<file path="config.mk">
export PLATFORM = asap7
export DESIGN_NAME = fpu_op_sequencer
export DESIGN_NICKNAME = d
export VERILOG_FILES = /design/src/rtl/fpu_op_sequencer.sv
export SDC_FILE = /design/constraint.sdc
export NUM_CORES = 1
export LEC_CHECK = 0
export ABC_AREA = 1
export CAP_MARGIN = 20
export CORE_MARGIN = 0.5
export CORE_UTILIZATION = 68
export CORNER = BC
export DETAILED_ROUTE_END_ITERATION = 7
export DONT_BUFFER_PORTS = 1
export HOLD_SLACK_MARGIN = 5.0
export PLACE_DENSITY_LB_ADDON = 0.2
export SYNTH_ARGS = -nofsm -noshare
export SYNTH_HDL_FRONTEND = slang
export SYNTH_SLANG_ARGS = --single-unit
</file>
<file path="constraint.sdc">
# times in ps, capacitances in fF
create_clock -name clk_i -period 345 [get_ports clk_i]
set_input_delay 17.25 -clock clk_i [delete_from_list [all_inputs] [get_ports clk_i]]
set_output_delay 17.25 -clock clk_i [all_outputs]
set_load 5 [all_outputs]
</file>
<file path="src/rtl/fpu_op_sequencer.sv">
// fpu_op_sequencer: request sequencer in front of an FPU (fpnew_top style).
// Accepts (a, b, op, rnd) requests into a FIFO, issues them to the FPU with a
// rotating tag, collects out-of-order completions into a reorder buffer and
// retires responses strictly in acceptance order.
//
// Ports:
//   clk_i, rst_i                 clock, asynchronous active-high reset
//   serial_mode_i                1: issue only when nothing is in flight
//   req_*                        requester side (valid/ready, operands, op, rnd)
//   fpu_*_o / fpu_*_i            FPU issue and result interfaces, flush
//   rsp_*                        in-order responses (valid/ready, result, status, seq)
//   outstanding_o                number of ops between issue and retire
//   err_o                        sticky: result returned with a tag not in flight
module fpu_op_sequencer #(
  parameter int unsigned WIDTH   = 32,
  parameter int unsigned DEPTH   = 4,
  parameter int unsigned MAX_OUT = 4,
  parameter int unsigned OP_W    = 4,
  parameter int unsigned SEQ_W   = 8,
  localparam int unsigned TAG_W  = $clog2(MAX_OUT)
) (
  input  logic               clk_i,
  input  logic               rst_i,
  input  logic               serial_mode_i,
  input  logic               req_valid_i,
  output logic               req_ready_o,
  input  logic [WIDTH-1:0]   req_a_i,
  input  logic [WIDTH-1:0]   req_b_i,
  input  logic [OP_W-1:0]    req_op_i,
  input  logic [2:0]         req_rnd_i,
  output logic [3*WIDTH-1:0] fpu_operands_o,
  output logic [OP_W-1:0]    fpu_op_o,
  output logic [2:0]         fpu_rnd_o,
  output logic [TAG_W-1:0]   fpu_tag_o,
  output logic               fpu_in_valid_o,
  input  logic               fpu_in_ready_i,
  input  logic [WIDTH-1:0]   fpu_result_i,
  input  logic [4:0]         fpu_status_i,
  input  logic [TAG_W-1:0]   fpu_tag_i,
  input  logic               fpu_out_valid_i,
  output logic               fpu_out_ready_o,
  output logic               fpu_flush_o,
  output logic               rsp_valid_o,
  input  logic               rsp_ready_i,
  output logic [WIDTH-1:0]   rsp_result_o,
  output logic [4:0]         rsp_status_o,
  output logic [SEQ_W-1:0]   rsp_seq_o,
  output logic [TAG_W:0]     outstanding_o,
  output logic               err_o
);

  localparam int unsigned PTR_W = $clog2(DEPTH);
  localparam logic [OP_W-1:0] OpAdd = OP_W'(2);
  localparam logic [OP_W-1:0] OpSqrt = OP_W'(5);
  localparam logic [TAG_W:0] MaxOut = (TAG_W + 1)'(MAX_OUT);

  typedef enum logic [1:0] {SlotFree, SlotBusy, SlotDone} slot_e;

  // Request FIFO
  logic [WIDTH-1:0] r_fifo_a   [DEPTH];
  logic [WIDTH-1:0] r_fifo_b   [DEPTH];
  logic [OP_W-1:0]  r_fifo_op  [DEPTH];
  logic [2:0]       r_fifo_rnd [DEPTH];
  logic [PTR_W:0]   r_wr_ptr, r_rd_ptr;

  // Reorder buffer, indexed by tag
  slot_e            r_slot     [MAX_OUT];
  logic [WIDTH-1:0] r_rob_res  [MAX_OUT];
  logic [4:0]       r_rob_stat [MAX_OUT];

  logic [TAG_W-1:0] r_issue_tag, r_retire_tag;
  logic [SEQ_W-1:0] r_retire_seq;
  logic [TAG_W:0]   r_outstanding;
  logic             r_flush, r_hold, r_err;

  logic               w_empty, w_full, w_push, w_issue_cond, w_in_valid, w_issue;
  logic               w_complete, w_bad_tag, w_rsp_valid, w_retire;
  logic [PTR_W-1:0]   w_head, w_tail;
  logic [WIDTH-1:0]   w_a, w_b;
  logic [OP_W-1:0]    w_op;
  logic [3*WIDTH-1:0] w_operands;

  assign w_head  = r_rd_ptr[PTR_W-1:0];
  assign w_tail  = r_wr_ptr[PTR_W-1:0];
  assign w_empty = (r_wr_ptr == r_rd_ptr);
  assign w_full  = (r_wr_ptr[PTR_W] != r_rd_ptr[PTR_W]) && (w_head == w_tail);

  // Held low during the flush cycle so nothing is accepted before the FPU is clean.
  assign req_ready_o = !w_full && !r_flush;
  assign w_push      = req_valid_i && req_ready_o;

  assign w_issue_cond = !w_empty && (r_outstanding < MaxOut) &&
                        (r_slot[r_issue_tag] == SlotFree) &&
                        (!serial_mode_i || (r_outstanding == '0)) && !r_flush;
  // r_hold keeps valid up if serial mode is switched on while waiting for ready.
  assign w_in_valid   = w_issue_cond || r_hold;
  assign w_issue      = w_in_valid && fpu_in_ready_i;

  assign w_complete = fpu_out_valid_i && !r_flush && (r_slot[fpu_tag_i] == SlotBusy);
  assign w_bad_tag  = fpu_out_valid_i && !r_flush && (r_slot[fpu_tag_i] != SlotBusy);

  assign w_rsp_valid = (r_slot[r_retire_tag] == SlotDone);
  assign w_retire    = w_rsp_valid && rsp_ready_i;

  assign w_a  = r_fifo_a[w_head];
  assign w_b  = r_fifo_b[w_head];
  assign w_op = r_fifo_op[w_head];

  // Operand routing: ADD uses slots 1/2, SQRT slot 0 only, others slots 0/1.
  always_comb begin
    w_operands = '0;
    if (w_in_valid) begin
      case (w_op)
        OpAdd:   w_operands = {w_b, w_a, {WIDTH{1'b0}}};
        OpSqrt:  w_operands = {{WIDTH{1'b0}}, {WIDTH{1'b0}}, w_a};
        default: w_operands = {{WIDTH{1'b0}}, w_b, w_a};
      endcase
    end
  end

  always_ff @(posedge clk_i or posedge rst_i) begin
    if (rst_i) begin
      r_flush       <= 1'b1;
      r_wr_ptr      <= '0;
      r_rd_ptr      <= '0;
      r_issue_tag   <= '0;
      r_retire_tag  <= '0;
      r_retire_seq  <= '0;
      r_outstanding <= '0;
      r_hold        <= 1'b0;
      r_err         <= 1'b0;
      r_slot        <= '{default: SlotFree};
    end else begin
      r_flush <= 1'b0;
      r_hold  <= w_in_valid && !fpu_in_ready_i;
      if (w_push) r_wr_ptr <= r_wr_ptr + 1'b1;
      if (w_issue) begin
        r_rd_ptr            <= r_rd_ptr + 1'b1;
        r_issue_tag         <= r_issue_tag + 1'b1;
        r_slot[r_issue_tag] <= SlotBusy;
      end
      if (w_complete) r_slot[fpu_tag_i] <= SlotDone;
      if (w_bad_tag) r_err <= 1'b1;
      if (w_retire) begin
        r_slot[r_retire_tag] <= SlotFree;
        r_retire_tag         <= r_retire_tag + 1'b1;
        r_retire_seq         <= r_retire_seq + 1'b1;
      end
      case ({w_issue, w_retire})
        2'b10:   r_outstanding <= r_outstanding + 1'b1;
        2'b01:   r_outstanding <= r_outstanding - 1'b1;
        default: r_outstanding <= r_outstanding;
      endcase
    end
  end

  // Data storage needs no reset; validity is tracked by pointers and slot state.
  always_ff @(posedge clk_i) begin
    if (w_push) begin
      r_fifo_a[w_tail]   <= req_a_i;
      r_fifo_b[w_tail]   <= req_b_i;
      r_fifo_op[w_tail]  <= req_op_i;
      r_fifo_rnd[w_tail] <= req_rnd_i;
    end
    if (w_complete) begin
      r_rob_res[fpu_tag_i]  <= fpu_result_i;
      r_rob_stat[fpu_tag_i] <= fpu_status_i;
    end
  end

  assign fpu_operands_o  = w_operands;
  assign fpu_op_o        = w_in_valid ? w_op : '0;
  assign fpu_rnd_o       = w_in_valid ? r_fifo_rnd[w_head] : '0;
  assign fpu_tag_o       = r_issue_tag;
  assign fpu_in_valid_o  = w_in_valid;
  assign fpu_out_ready_o = !rst_i;
  assign fpu_flush_o     = r_flush;
  assign rsp_valid_o     = w_rsp_valid;
  assign rsp_result_o    = w_rsp_valid ? r_rob_res[r_retire_tag] : '0;
  assign rsp_status_o    = w_rsp_valid ? r_rob_stat[r_retire_tag] : '0;
  assign rsp_seq_o       = r_retire_seq;
  assign outstanding_o   = r_outstanding;
  assign err_o           = r_err;

endmodule

</file>
# == Word-level counts from Yosys, hierarchy flattened ==
# Memory sizes are Yosys's and may differ from the RTL's.
# Index checks and enable logic that the tools add are counted.
# W data, S select, Z words.
# totals
register_bits,32
mem_count,6
inputBits,117
wordCells,110
ramBits,432
output_inout_bits,159
# op_classes
n_lt_le_gt_ge,7
addsub,7
n_reduce_logical,27
n_mux,29
eq_ne,10
bitwise_logic,11
# mem_list
name,words,word_bits,read_ports,rd_clocked_by_memory_dff,write_ports,line,source
r_fifo_a,4,32,1,0,1,60,logic [WIDTH-1:0] r_fifo_a [DEPTH];
r_fifo_b,4,32,1,0,1,61,logic [WIDTH-1:0] r_fifo_b [DEPTH];
r_rob_res,4,32,1,0,1,68,logic [WIDTH-1:0] r_rob_res [MAX_OUT];
r_rob_stat,4,5,1,0,1,69,logic [4:0] r_rob_stat [MAX_OUT];
r_fifo_op,4,4,1,0,1,62,logic [OP_W-1:0] r_fifo_op [DEPTH];
r_fifo_rnd,4,3,1,0,1,63,logic [2:0] r_fifo_rnd [DEPTH];
# ops
operator,count
$pmux W96 S2,1
$mux W96,1
$mux W32,1
$mux W8,3
$mux W2,9
$logic_and A1 B1 Y1,16
$bmux W2 S2,3
$demux W2 S2,3
$add A3 B1 Y3 const B,3
$ge A3 B3 Y1 const B,3
$lt A3 B1 Y1 const B,3
$not A2 Y3,3
$add A8 B1 Y8 const B,1
$and A4 B4 Y4,2
$and A8 B8 Y8,1
$not A4 Y4,2
$not A8 Y8,1
$or A4 B4 Y4,2
$logic_not A1 Y1,6
$pmux W3 S2,1
$mux W5,1
$add A2 B1 Y2 const B,2
$eq A2 B1 Y1 const B,2
$eq A2 B2 Y1 const B,2
15 further kinds,19

# == Logic depth before layout (Yosys ltp) ==
# Gate-level depths: netlist of run 1.
# depth
word_depth,15
depth_mapped,12
mapped_depth_nobuf,11

# == Least setup slack after synthesis of run 1 ==
# No wires, ideal clock.
# synth_timing
kind,reg2out
startpoint,register r_issue_tag[1] (netlist: fpu_tag_o[1])
endpoint,output port fpu_operands_o[5]
n_path_buf,2
stages_incl_launch_ff,10
t_arrival_ps,246.5
setup_slack_ps,81.3
t_required_ps,327.8
path_cell_list,DFFASRHQNx1 > INVx1 > NAND2x1 > OAI21x1 > NOR2x1 > NAND2x1 > OAI21x1 > BUFx3 > BUFx2 > AND3x1
# synth_via
elab_chain_cells,10
# synth_rtl
item,line,source
"start, declared",71,"logic [TAG_W-1:0] r_issue_tag, r_retire_tag;"
"start signal, assigned",139,r_issue_tag <= r_issue_tag + 1'b1;
$not A2 Y3 (not written as such),93,(r_slot[r_issue_tag] == SlotFree) &&
$bmux W2 S2,93,
$mux W2 (not written as such) (2 in a row),93,
$logic_not A2 Y1,93,
$logic_and A1 B1 Y1,92,assign w_issue_cond = !w_empty && (r_outstanding < MaxOut) &&
$logic_and A1 B1 Y1,93,
$logic_and A1 B1 Y1,94,(!serial_mode_i || (r_outstanding == '0)) && !r_flush;
$logic_or A1 B1 Y1,96,assign w_in_valid = w_issue_cond || r_hold;
named net fpu_in_valid_o,35,"output logic fpu_in_valid_o,"
$mux W96,112,if (w_in_valid) begin
"end, declared",31,"output logic [3*WIDTH-1:0] fpu_operands_o,"
# The timed path passes the listed nets, and every way through them passes these cells. The select of a mux whose other input is x is not followed.

# == Worst setup path after layout of run 1 ==
# layout_timing
startpoint,register r_rd_ptr[0]
endpoint,output port fpu_operands_o[41]
# layout_via
elab_chain_cells,8
elab_cells_between_ends,14
classes_between,eq/ne (3); mux (2); reduce/logical (6); memory (3)
# layout_rtl
item,line,source
"start, declared",64,"logic [PTR_W:0] r_wr_ptr, r_rd_ptr;"
"start signal, assigned",138,r_rd_ptr <= r_rd_ptr + 1'b1;
branches (longest 7 deep; another with $mem_v2 Z4 W4),--,
$mux W96 *,112,
# Mark *: on every way between the ends.

==> metrics.cfg, run 1 <==
[status]
status=finished, violations left
violations=negative setup slack

[routing]
vias_per_cell=7.586
wl_um=9167
drt_iter0_drc=539
via_count=27675
drt_pass1_iterations=4
routedWlPerCell_um=2.513
drc=0
drt.antenna.violating_nets=0

[synthesis]
synth_cell_types=38
ys_ff_latch=464
seq_area_frac_synth=0.4201
syn_area_um2=328.7
ys_warn_count=1
postSynthAreaPerCell_um2=0.1281
syn_inst=2567

[sta]
worst_pin_slew_ps=290.2
setup_tns_ps=-1486
layout_setup_ws_ps=-51.51
slew_violations=0
min_period_over_period=1.149
hold_ws_ps=5.754
fin_crit_ps=396.5
max_freq_ghz=2.522
slew_headroom=0.09303
fin_skew_ps=6.781
finalSetupViolations=58
rsz0062_at_grt=yes
finalHoldViolations=0

[cts]
cts_buffer_depth=3
clock_latency_ps=73
cts_num_sinks=464
root_buffer=BUFx8
path_clk_slew_ps=14
cts_tree=built
cts_buffers=24
cts_max_level=1

[worst_setup_path]
critPathMaxFanout=103
crit_required_ps=328
reg2reg_slack_ps=14
worst_setup_path_start_kind=register
r2r-end=r_fifo_a[1][11]
cp.arrival_ps=379
path_class=register to primary output
reg2reg_from=r_rd_ptr[1]
endpoint_kind=primary output
ff2ff_path_depth=14

[place]
gp_congestion=0.5681
dp_hpwl_um=4570
portBuffers=0

[die]
rows=81
dieArea_um2=528.4
coreArea_um2=479.5
start_util=0.6855
die_w_um=22.99
io_pins=276
die_h_um=22.99

[min_path]
min_path_type=input port to register
hold_end=r_slot[1]
min_path_cells=4
holdCritStartpoint=fpu_tag_i[0]

[power_and_ir_drop]
cellPowerDensity_nw_per_um2=32670
leakage_nw=258.0
ir_drop_mv=24.04

[layout]
fin_util=0.8660
final_layout_size_suffix_gt1_frac=0.4205
fin_nets=3585
antennaDiodeCount=0
area_growth_pct=26.33

[global_routing]
grt_pass1_wl_um=11880
grtUsageTotal=0.1719
grt_pass1_vias=22740
grt_max_degree=104
overflow=0

[run]
maxCapViolations=0

worst max-delay path: stages (launching register included):
cell         delay (ps)
DFFASRHQNx1          43
BUFx3                21
BUFx6f               14
BUFx16f              17
OA21x2               44
AO32x1               33
NAND2x1              21
AOI21x1              21
power by group:
part           internal (mW)  switching (mW)  total (mW)
Sequential              3.85           0.823        4.67
Clock                  0.771           0.730        1.50
Combinational           3.44            3.95        7.39
cell type report:
cell class | instances | area [um2]
multi-input cells | 1636 | 167.5
clock buffers | 39 | 9.535
fillers | 1549 | 64.24
well taps | 162 | 4.724
repair inverters | 1 | 0.05832
inverters | 278 | 12.39
flip-flops and latches | 464 | 138.1
repair buffers | 1030 | 80.86
clock inverters | 5 | 0.6124
tie cells | 33 | 1.443
synthesized netlist by cell type, drive strengths merged:
cell type,count,area share
AO22,76,0.030
AOI22,2,0.00089
NOR3,3,0.0015
NAND2,382,0.10
OR2,2,0.00053
OAI21,35,0.012
OA22,3,0.0013
INV,278,0.037
AND3,53,0.014
AOI21,148,0.053
XOR2,17,0.0084
XNOR2,2,0.00098
TIELO,1,0.00013
AND4,1,0.00031
AND2,33,0.0090
OAI22,13,0.0058
NOR2,313,0.085
AO21,242,0.064
OA21,234,0.073
BUF,187,0.047
AOI211,1,0.00053
AO32,47,0.017
DFFASRHQN,32,0.037
DFFHQN,432,0.38
NAND3,28,0.015
OR4,1,0.00031
TIEHI,1,0.00013
state kept, by name, summed over array words and instances (netlist names):
signal and flops:
r_wr_ptr 3, r_rob_stat 20, r_fifo_a 128, r_rd_ptr 3, r_fifo_op 16, fpu_flush_o 1, r_fifo_b 128, err_o 1
r_slot 8, rsp_seq_o 8, fpu_tag_o 2, r_rob_res 128, r_retire_tag 2, outstanding_o 3, r_hold 1, r_fifo_rnd 12
cells in the final DEF (no fill, tap or decap), types with 29 or more instances in the layout:
cell,Yosys,layout
NAND2x1,376,367
OAI21x1,35,35
NOR2x1,304,302
AND2x2,32,32
OA21x2,234,234
AND3x2,0,38
DFFASRHQNx1,32,32
BUFx6f,6,29
AO21x1,242,242
AOI21x1,148,148
DFFHQNx1,432,432
AO22x1,76,76
BUFx2,128,925
INVx1,273,270
AO32x1,47,47
TIEHIx1,1,32
BUFx3,38,65
metal layers:
metal  routed length, um  up-vias  global-route usage
M3                  4744     2691              0.3750
M6                     1        0                   0
M2                  2668    14474              0.3664
M1                     -    10076                   -
M5                   466        4             0.04152
M7                     0        -                   0
M4                  1287      430             0.05295
cell families after synthesis:
family / count (synthesis) / synth area share
AO/OA/AOI/OAI: 801 / 0.2575
flip-flops: 464 / 0.4201
AND/OR/NAND/NOR: 816 / 0.2286
XOR/XNOR: 19 / 0.009359
buffers and inverters: 465 / 0.08414
other: 2 / 0.0002661
through the flow:
stage / setup slack (ps) / total power, mW / instances / area [um2]
floorplan: 81.28 / 9.925 / 2598 / 330.1
detailed placement: 45.13 / 10.54 / 2649 / 328.7
global placement: 46.33 / 10.47 / 2649 / 328.7
global route: -28.64 / 13.82 / 3648 / 415.2
CTS: -1.766 / 12.65 / 3249 / 383.0
finish: -51.51 / 13.57 / 3648 / 415.2
worst max path at each step:
| stage | start | endpoint | slack (ps) |
|---|---|---|---|
| 2_1_floorplan | fpu_tag_o[1] | fpu_operands_o[5] | 81 |
| 3_3_place_gp | r_rd_ptr[1] | r_fifo_a[1][14] | 46 |
| 3_5_place_dp | r_rd_ptr[1] | r_fifo_a[1][1] | 45 |
| 4_1_cts | r_rd_ptr[0] | fpu_operands_o[48] | -2 |
| 5_1_grt | r_rd_ptr[0] | fpu_operands_o[43] | -29 |
| 6_report | r_rd_ptr[0] | fpu_operands_o[41] | -52 |
repair_timing:
item,in CTS,in global routing
setup buffers,10,22
endpoints found under the setup margin,93,112
hold buffers,544,374
endpoints found under the hold margin,491,237
pin swaps,3,35
gates cloned,2,3
gates resized for setup,65,68
No activity file was read; power rests on OpenSTA's default activity.
==> run 2: changes to the inputs <==
--- a/config.mk
+++ b/config.mk
@@ -6,8 +6,9 @@
 export NUM_CORES = 1
 export LEC_CHECK = 0
 export ABC_AREA = 1
+export ABC_CLOCK_PERIOD_IN_PS = 345
 export CAP_MARGIN = 20
-export CORE_MARGIN = 0.5
+export CORE_MARGIN = 2.5
 export CORE_UTILIZATION = 68
 export CORNER = BC
 export DETAILED_ROUTE_END_ITERATION = 7
==> metrics.cfg, run 2 (synthesis results as in run 1) <==
[status]
violations=negative setup slack
status=finished, violations left

[power_and_ir_drop]
p_sw_frac=0.4077
p_switching_mw=5.530
seq_power_share=0.345
clock_power_share=0.119
ir_drop_mv=22.27
p_int_mw=8.033
p_total_mw=13.56
leakage_nw=257.1
combPwrFrac=0.535
cellPowerDensity_nw_per_um2=32670

[die]
dieArea_um2=728.2
die_w_um=26.99
start_util=0.6941
rows=80
io_pins=276
die_h_um=26.99
coreArea_um2=473.6

[global_routing]
overflow=0
use_m4=0.05033
grt_pass1_vias=22773
grt_busiest_layer=M3
grt_pass1_wl_um=12570
m2_usage=0.2609
gr-usage-m3=0.2902
grt_max_degree=94
grtUsageTotal=0.1317

[routing]
vias_per_cell=7.671
wl_um=9926
drt_iter0_drc=717
wl_m2_um=2719
drc=0
via_count=28131
routedWlPerCell_um=2.707
drt_pass1_iterations=4
wl_m3_um=5163
wl_m4_um=1419
drt.antenna.violating_nets=0

[layout]
final_layout_size_suffix_gt1_frac=0.4194
reg_top3=r_fifo_a: 128 flops, r_fifo_b: 128 flops, r_rob_res: 128 flops
final_cell_mix=939 x BUFx2, 432 x DFFHQNx1, 365 x NAND2x1
layout_commonest_cell=BUFx2
fin_nets=3606
fin_util=0.8768
num-fill-cells=1509
stdcell_area_um2=415.2
antennaDiodeCount=0
multiInputGateArea_um2=166.6
layoutNonFillerInstCount=3667
area_growth_pct=26.33
regArea_um2=138.1

[worst_setup_path]
path_class=register to primary output
ff2ff_path_depth=14
critPathMaxFanout=34
reg2reg_slack_ps=4
reg2reg_from=r_rd_ptr[1]
cp.arrival_ps=347
crit_required_ps=328
r2r-end=r_fifo_a[1][13]
endpoint_kind=primary output
worst_setup_path_start_kind=register

[sta]
min_period_over_period=1.056
fin_crit_ps=364.3
layout_setup_ws_ps=-19.29
finalHoldViolations=0
finalSetupViolations=34
fin_skew_ps=6.476
rsz0062_at_grt=yes
slew_violations=0
slew_headroom=0.3211
worst_pin_slew_ps=217.2
max_freq_ghz=2.745

[run]
maxCapViolations=0

[place]
place_area_um2=328.1
dp.cells=2654
dp_hpwl_um=5291
gp_congestion=0.5798
portBuffers=0

[min_path]
hold_end=r_rob_res[3][12]
min_path_cells=6
holdCritStartpoint=fpu_result_i[12]
min_path_type=input port to register

[cts]
clock_latency_ps=74
cts_max_level=1
cts_buffers=24
cts_buffer_depth=3
root_buffer=BUFx8
cts_num_sinks=464
path_clk_slew_ps=17
cts_tree=built

-- run 2: cell count changes in the layout (fill, tap and decap cells not counted), moves of 3 or more --
cell and change:
AND3x4 +10, BUFx3 +11, AND3x2 -14, BUFx2 +14
AND3x1 +4, NAND3x1 +17, AO32x1 -3, NAND2x2 +3
AO32x2 +3, NAND3x2 -17, BUFx4 -3
-- run 2: worst max-delay path by stage --
stage / start / end / slack (ps) / cells past startpoint
floorplan: fpu_tag_o[1] / fpu_operands_o[5] / 81 / 9
global placement: r_rd_ptr[1] / fpu_operands_o[0] / 37 / 10
detailed placement: r_rd_ptr[1] / fpu_operands_o[12] / 31 / 10
CTS: r_rd_ptr[0] / fpu_operands_o[46] / -0.8 / 11
global route: r_rd_ptr[0] / fpu_operands_o[87] / -8 / 10
finish: r_rd_ptr[0] / fpu_operands_o[43] / -19 / 11
-- run 2: cell type report --
cell class	count	share of cell area
repair buffers	1051	0.1951
inverters	278	0.02992
clock inverters	5	0.0009831
flip-flops and latches	464	0.3326
well taps	160	0.01124
tie cells	33	0.003476
multi-input cells	1637	0.4011
clock buffers	39	0.02560
-- run 2: power by group through the flow --
stage,combinational (mW),clock (mW),sequential [mW]
3_5_place_dp,5.89,0,4.71
4_1_cts,6.46,1.60,4.63
5_1_grt,7.44,1.65,4.72
6_report,7.26,1.62,4.68
3_3_place_gp,5.84,0,4.69
2_1_floorplan,5.29,0,4.63
-- run 2: metal layers --
metal	vias to the layer above	share of wire
M1	10133	-
M2	14797	0.27
M3	2738	0.52
M4	453	0.14
M5	8	0.061
M6	2	0.00091
M7	-	0.00050
-- run 2: stage by stage --
step	setup slack, ps	TNS [ps]	hold slack (ps)
after floorplan	81.28	0	13.00
after global placement	36.52	0	14.02
after detailed placement	30.83	0	14.07
after CTS	-0.8468	-1.346	-57.38
after global routing	-8.008	-149.8	6.148
final	-19.29	-311.6	7.704
-- run 2: critical path, cell delays in order (launching register included) --
cell	delay (ps)
DFFASRHQNx1	44
BUFx6f	19
INVx6	12
AO21x1	15
OA22x2	19
INVx2	7
AND2x2	17
NAND2x2	18
INVx5	11
BUFx12f	16
NAND2x1	29
AOI21x1	22
-- run 2: timing repair --
action | CTS | global route
cloned | 0 | 2
resized for setup | 37 | 85
endpoints found under the setup margin | 99 | 115
pin swaps | 3 | 28
setup buffers | 14 | 17
endpoints found under the hold margin | 472 | 272
hold buffers | 544 | 392
==> run 3: changes to the inputs <==
--- a/config.mk
+++ b/config.mk
@@ -5,7 +5,6 @@
 export SDC_FILE = /design/constraint.sdc
 export NUM_CORES = 1
 export LEC_CHECK = 0
-export ABC_AREA = 1
 export ABC_CLOCK_PERIOD_IN_PS = 345
 export CAP_MARGIN = 20
 export CORE_MARGIN = 2.5
==> metrics.cfg, run 3 <==
[layout]
layout_commonest_cell=BUFx2
antennaDiodeCount=0
stdcell_area_um2=386.3
fin_util=0.8556
multiInputGateArea_um2=155.9
num-fill-cells=1463
reg_top3=r_fifo_a: 128 flops, r_fifo_b: 128 flops, r_rob_res: 128 flops
final_layout_size_suffix_gt1_frac=0.4474
regArea_um2=138.1
fin_nets=3333
final_cell_mix=814 x BUFx2, 464 x AO21x1, 432 x DFFHQNx1
layoutNonFillerInstCount=3388
area_growth_pct=22.59

[worst_setup_path]
ff2ff_path_depth=10
endpoint_kind=primary output
reg2reg_slack_ps=29
critPathTopFamily=flip-flops
crit_required_ps=328
crit_path_cell_trace=BUFx6f, NAND2x1, OA211x2, OA21x2
reg2reg_from=r_rd_ptr[0]
cp.arrival_ps=346
crit_buf_inv=1
r2r-end=r_fifo_b[0][9]
slowest_stage=DFFASRHQNx1
critPathMaxFanout=84
path_class=register to primary output
worst_setup_path_start_kind=register
critical_path.max_stage_delay_ps=58

[place]
gp_congestion=0.5703
dp_hpwl_um=4684
dp.cells=2519
portBuffers=0
place_area_um2=312.6

[global_routing]
grt_pass1_wl_um=11860
m2_usage=0.2722
grt_busiest_layer=M2
grt_max_degree=123
overflow=0
grt_pass1_vias=22090
grtUsageTotal=0.1272
gr-usage-m3=0.2626
use_m4=0.05615

[sta]
finalHoldViolations=0
min_period_over_period=1.052
finalSetupViolations=78
rsz0062_at_grt=yes
slew_violations=0
slew_headroom=0.1115
max_freq_ghz=2.756
fin_skew_ps=11.57
layout_setup_ws_ps=-17.90
worst_pin_slew_ps=284.3
setup_tns_ps=-745.1
fin_crit_ps=362.9

[synthesis]
postSynthAreaPerCell_um2=0.1278
synth_top_cell_by_area=DFFHQNx1
yosys.area_share.simple=0.2206
synth_cell_types=41
syn_inst=2466
seq_area_frac_synth=0.4383
synth-compound-area-share=0.2575
synth_comb_area_leader=compound AO/OA/AOI/OAI gates
synthAdderAreaFrac=0
synth_xor_xnor_area_share=0.01023
yosysMostFrequentCell=AO21x1
yosys-top-cells-count=466 x AO21x1, 432 x DFFHQNx1, 331 x NOR2x1
syn_area_um2=315.1
yosysTopAreaCellShare=0.3998
ys_async_sr_fraction=0.06897
ys_warn_count=1
ys_ff_latch=464
synthTopCellsByArea=DFFHQNx1 40%, AO21x1 13%, NOR2x1 9.2%, OA211x2 5.6%, NAND2x1 5.4%
synth_flop_cell=DFFHQNx1

[power_and_ir_drop]
leakage_nw=241.9
ir_drop_mv=17.69
cellPowerDensity_nw_per_um2=32240

[routing]
drc=0
drt.antenna.violating_nets=0
drt_pass1_iterations=6
vias_per_cell=7.916
wl_um=9087
routedWlPerCell_um=2.682
via_count=26821
drt_iter0_drc=704

[status]
violations=negative setup slack
status=finished, violations left

[min_path]
holdCritStartpoint=fpu_result_i[31]
hold_end=r_rob_res[3][31]
min_path_cells=6
min_path_type=input port to register

[cts]
path_clk_slew_ps=21
cts_buffers=24
cts_max_level=1
cts_num_sinks=464
cts_tree=built
cts_buffer_depth=3
clock_latency_ps=78
root_buffer=BUFx8

[die]
rows=78
die_h_um=26.53
io_pins=276
die_w_um=26.53
dieArea_um2=703.6
coreArea_um2=451.5
start_util=0.6980

[run]
maxCapViolations=0

==> run 3: layout make-up <==
| class | instances | share of cell area |
|---|---|---|
| multi-input combinational | 1627 | 0.4037 |
| timing repair inverter | 2 | 0.0003019 |
| clock inverter | 4 | 0.002151 |
| sequential | 464 | 0.3575 |
| tap | 156 | 0.01178 |
| inverter | 185 | 0.02136 |
| tie | 33 | 0.003737 |
| clock buffer | 38 | 0.02370 |
| timing repair buffer | 879 | 0.1758 |
==> run 3: metrics by stage <==
stage | hold slack, ps | setup slack, ps | power, mW
after global routing | 3.428 | -13.74 | 12.69
after CTS | -57.22 | 0.6131 | 11.78
after floorplan | 19.37 | 97.06 | 9.343
after detailed placement | 21.29 | 58.14 | 9.821
after global placement | 20.65 | 60.16 | 9.744
final | 0.9779 | -17.90 | 12.46
==> run 3: worst reg2reg max path, stage delays in order (launching register included) <==
cell         delay (ps)
DFFASRHQNx1          52
BUFx6f               20
XOR2x2               27
OA31x2               32
AND3x1               25
BUFx2                17
AND2x4               27
BUFx6f               28
NOR2x1               51
AO21x1               20
BUFx2                15
==> run 3: cell families after synthesis <==
group | Yosys count
AO/OA/AOI/OAI | 818
XOR/XNOR | 20
buffers and inverters | 374
flip-flops | 464
other | 2
AND/OR/NAND/NOR | 788
==> run 3: repair_timing <==
action | in CTS | in global routing
setup buffers | 3 | 12
hold buffers | 515 | 290
endpoints found under the setup margin | 80 | 81
hold endpoints to repair | 477 | 274
resized for setup | 63 | 36
pin swaps | 7 | 12
cloned | 2 | 5
==> run 3: how the worst max path moves through the flow <==
stage	from	endpoint	slack, ps	cells past startpoint
2_1_floorplan	r_rd_ptr[1]	fpu_operands_o[54]	97	8
3_3_place_gp	r_rd_ptr[0]	r_fifo_b[2][15]	60	8
3_5_place_dp	r_rd_ptr[0]	r_fifo_b[2][21]	58	8
4_1_cts	fpu_tag_o[1]	fpu_operands_o[49]	0.6	7
5_1_grt	r_rd_ptr[1]	fpu_operands_o[52]	-14	9
6_report	r_retire_tag[0]	rsp_result_o[27]	-18	4
==> run 3: power breakdown <==
part           internal [mW]  leakage [nW]  switching, mW
sequential              3.82          70.1          0.821
clock                  0.746          9.31          0.720
combinational           3.18           162           3.18
total                   7.74           242           4.72
==> run 3: metal layers <==
layer | vias up | wire length, um
M1 | 9633 | -
M2 | 14114 | 2679
M3 | 2705 | 4601
M4 | 363 | 1415
M5 | 4 | 388
M6 | 2 | 0
M7 | - | 0
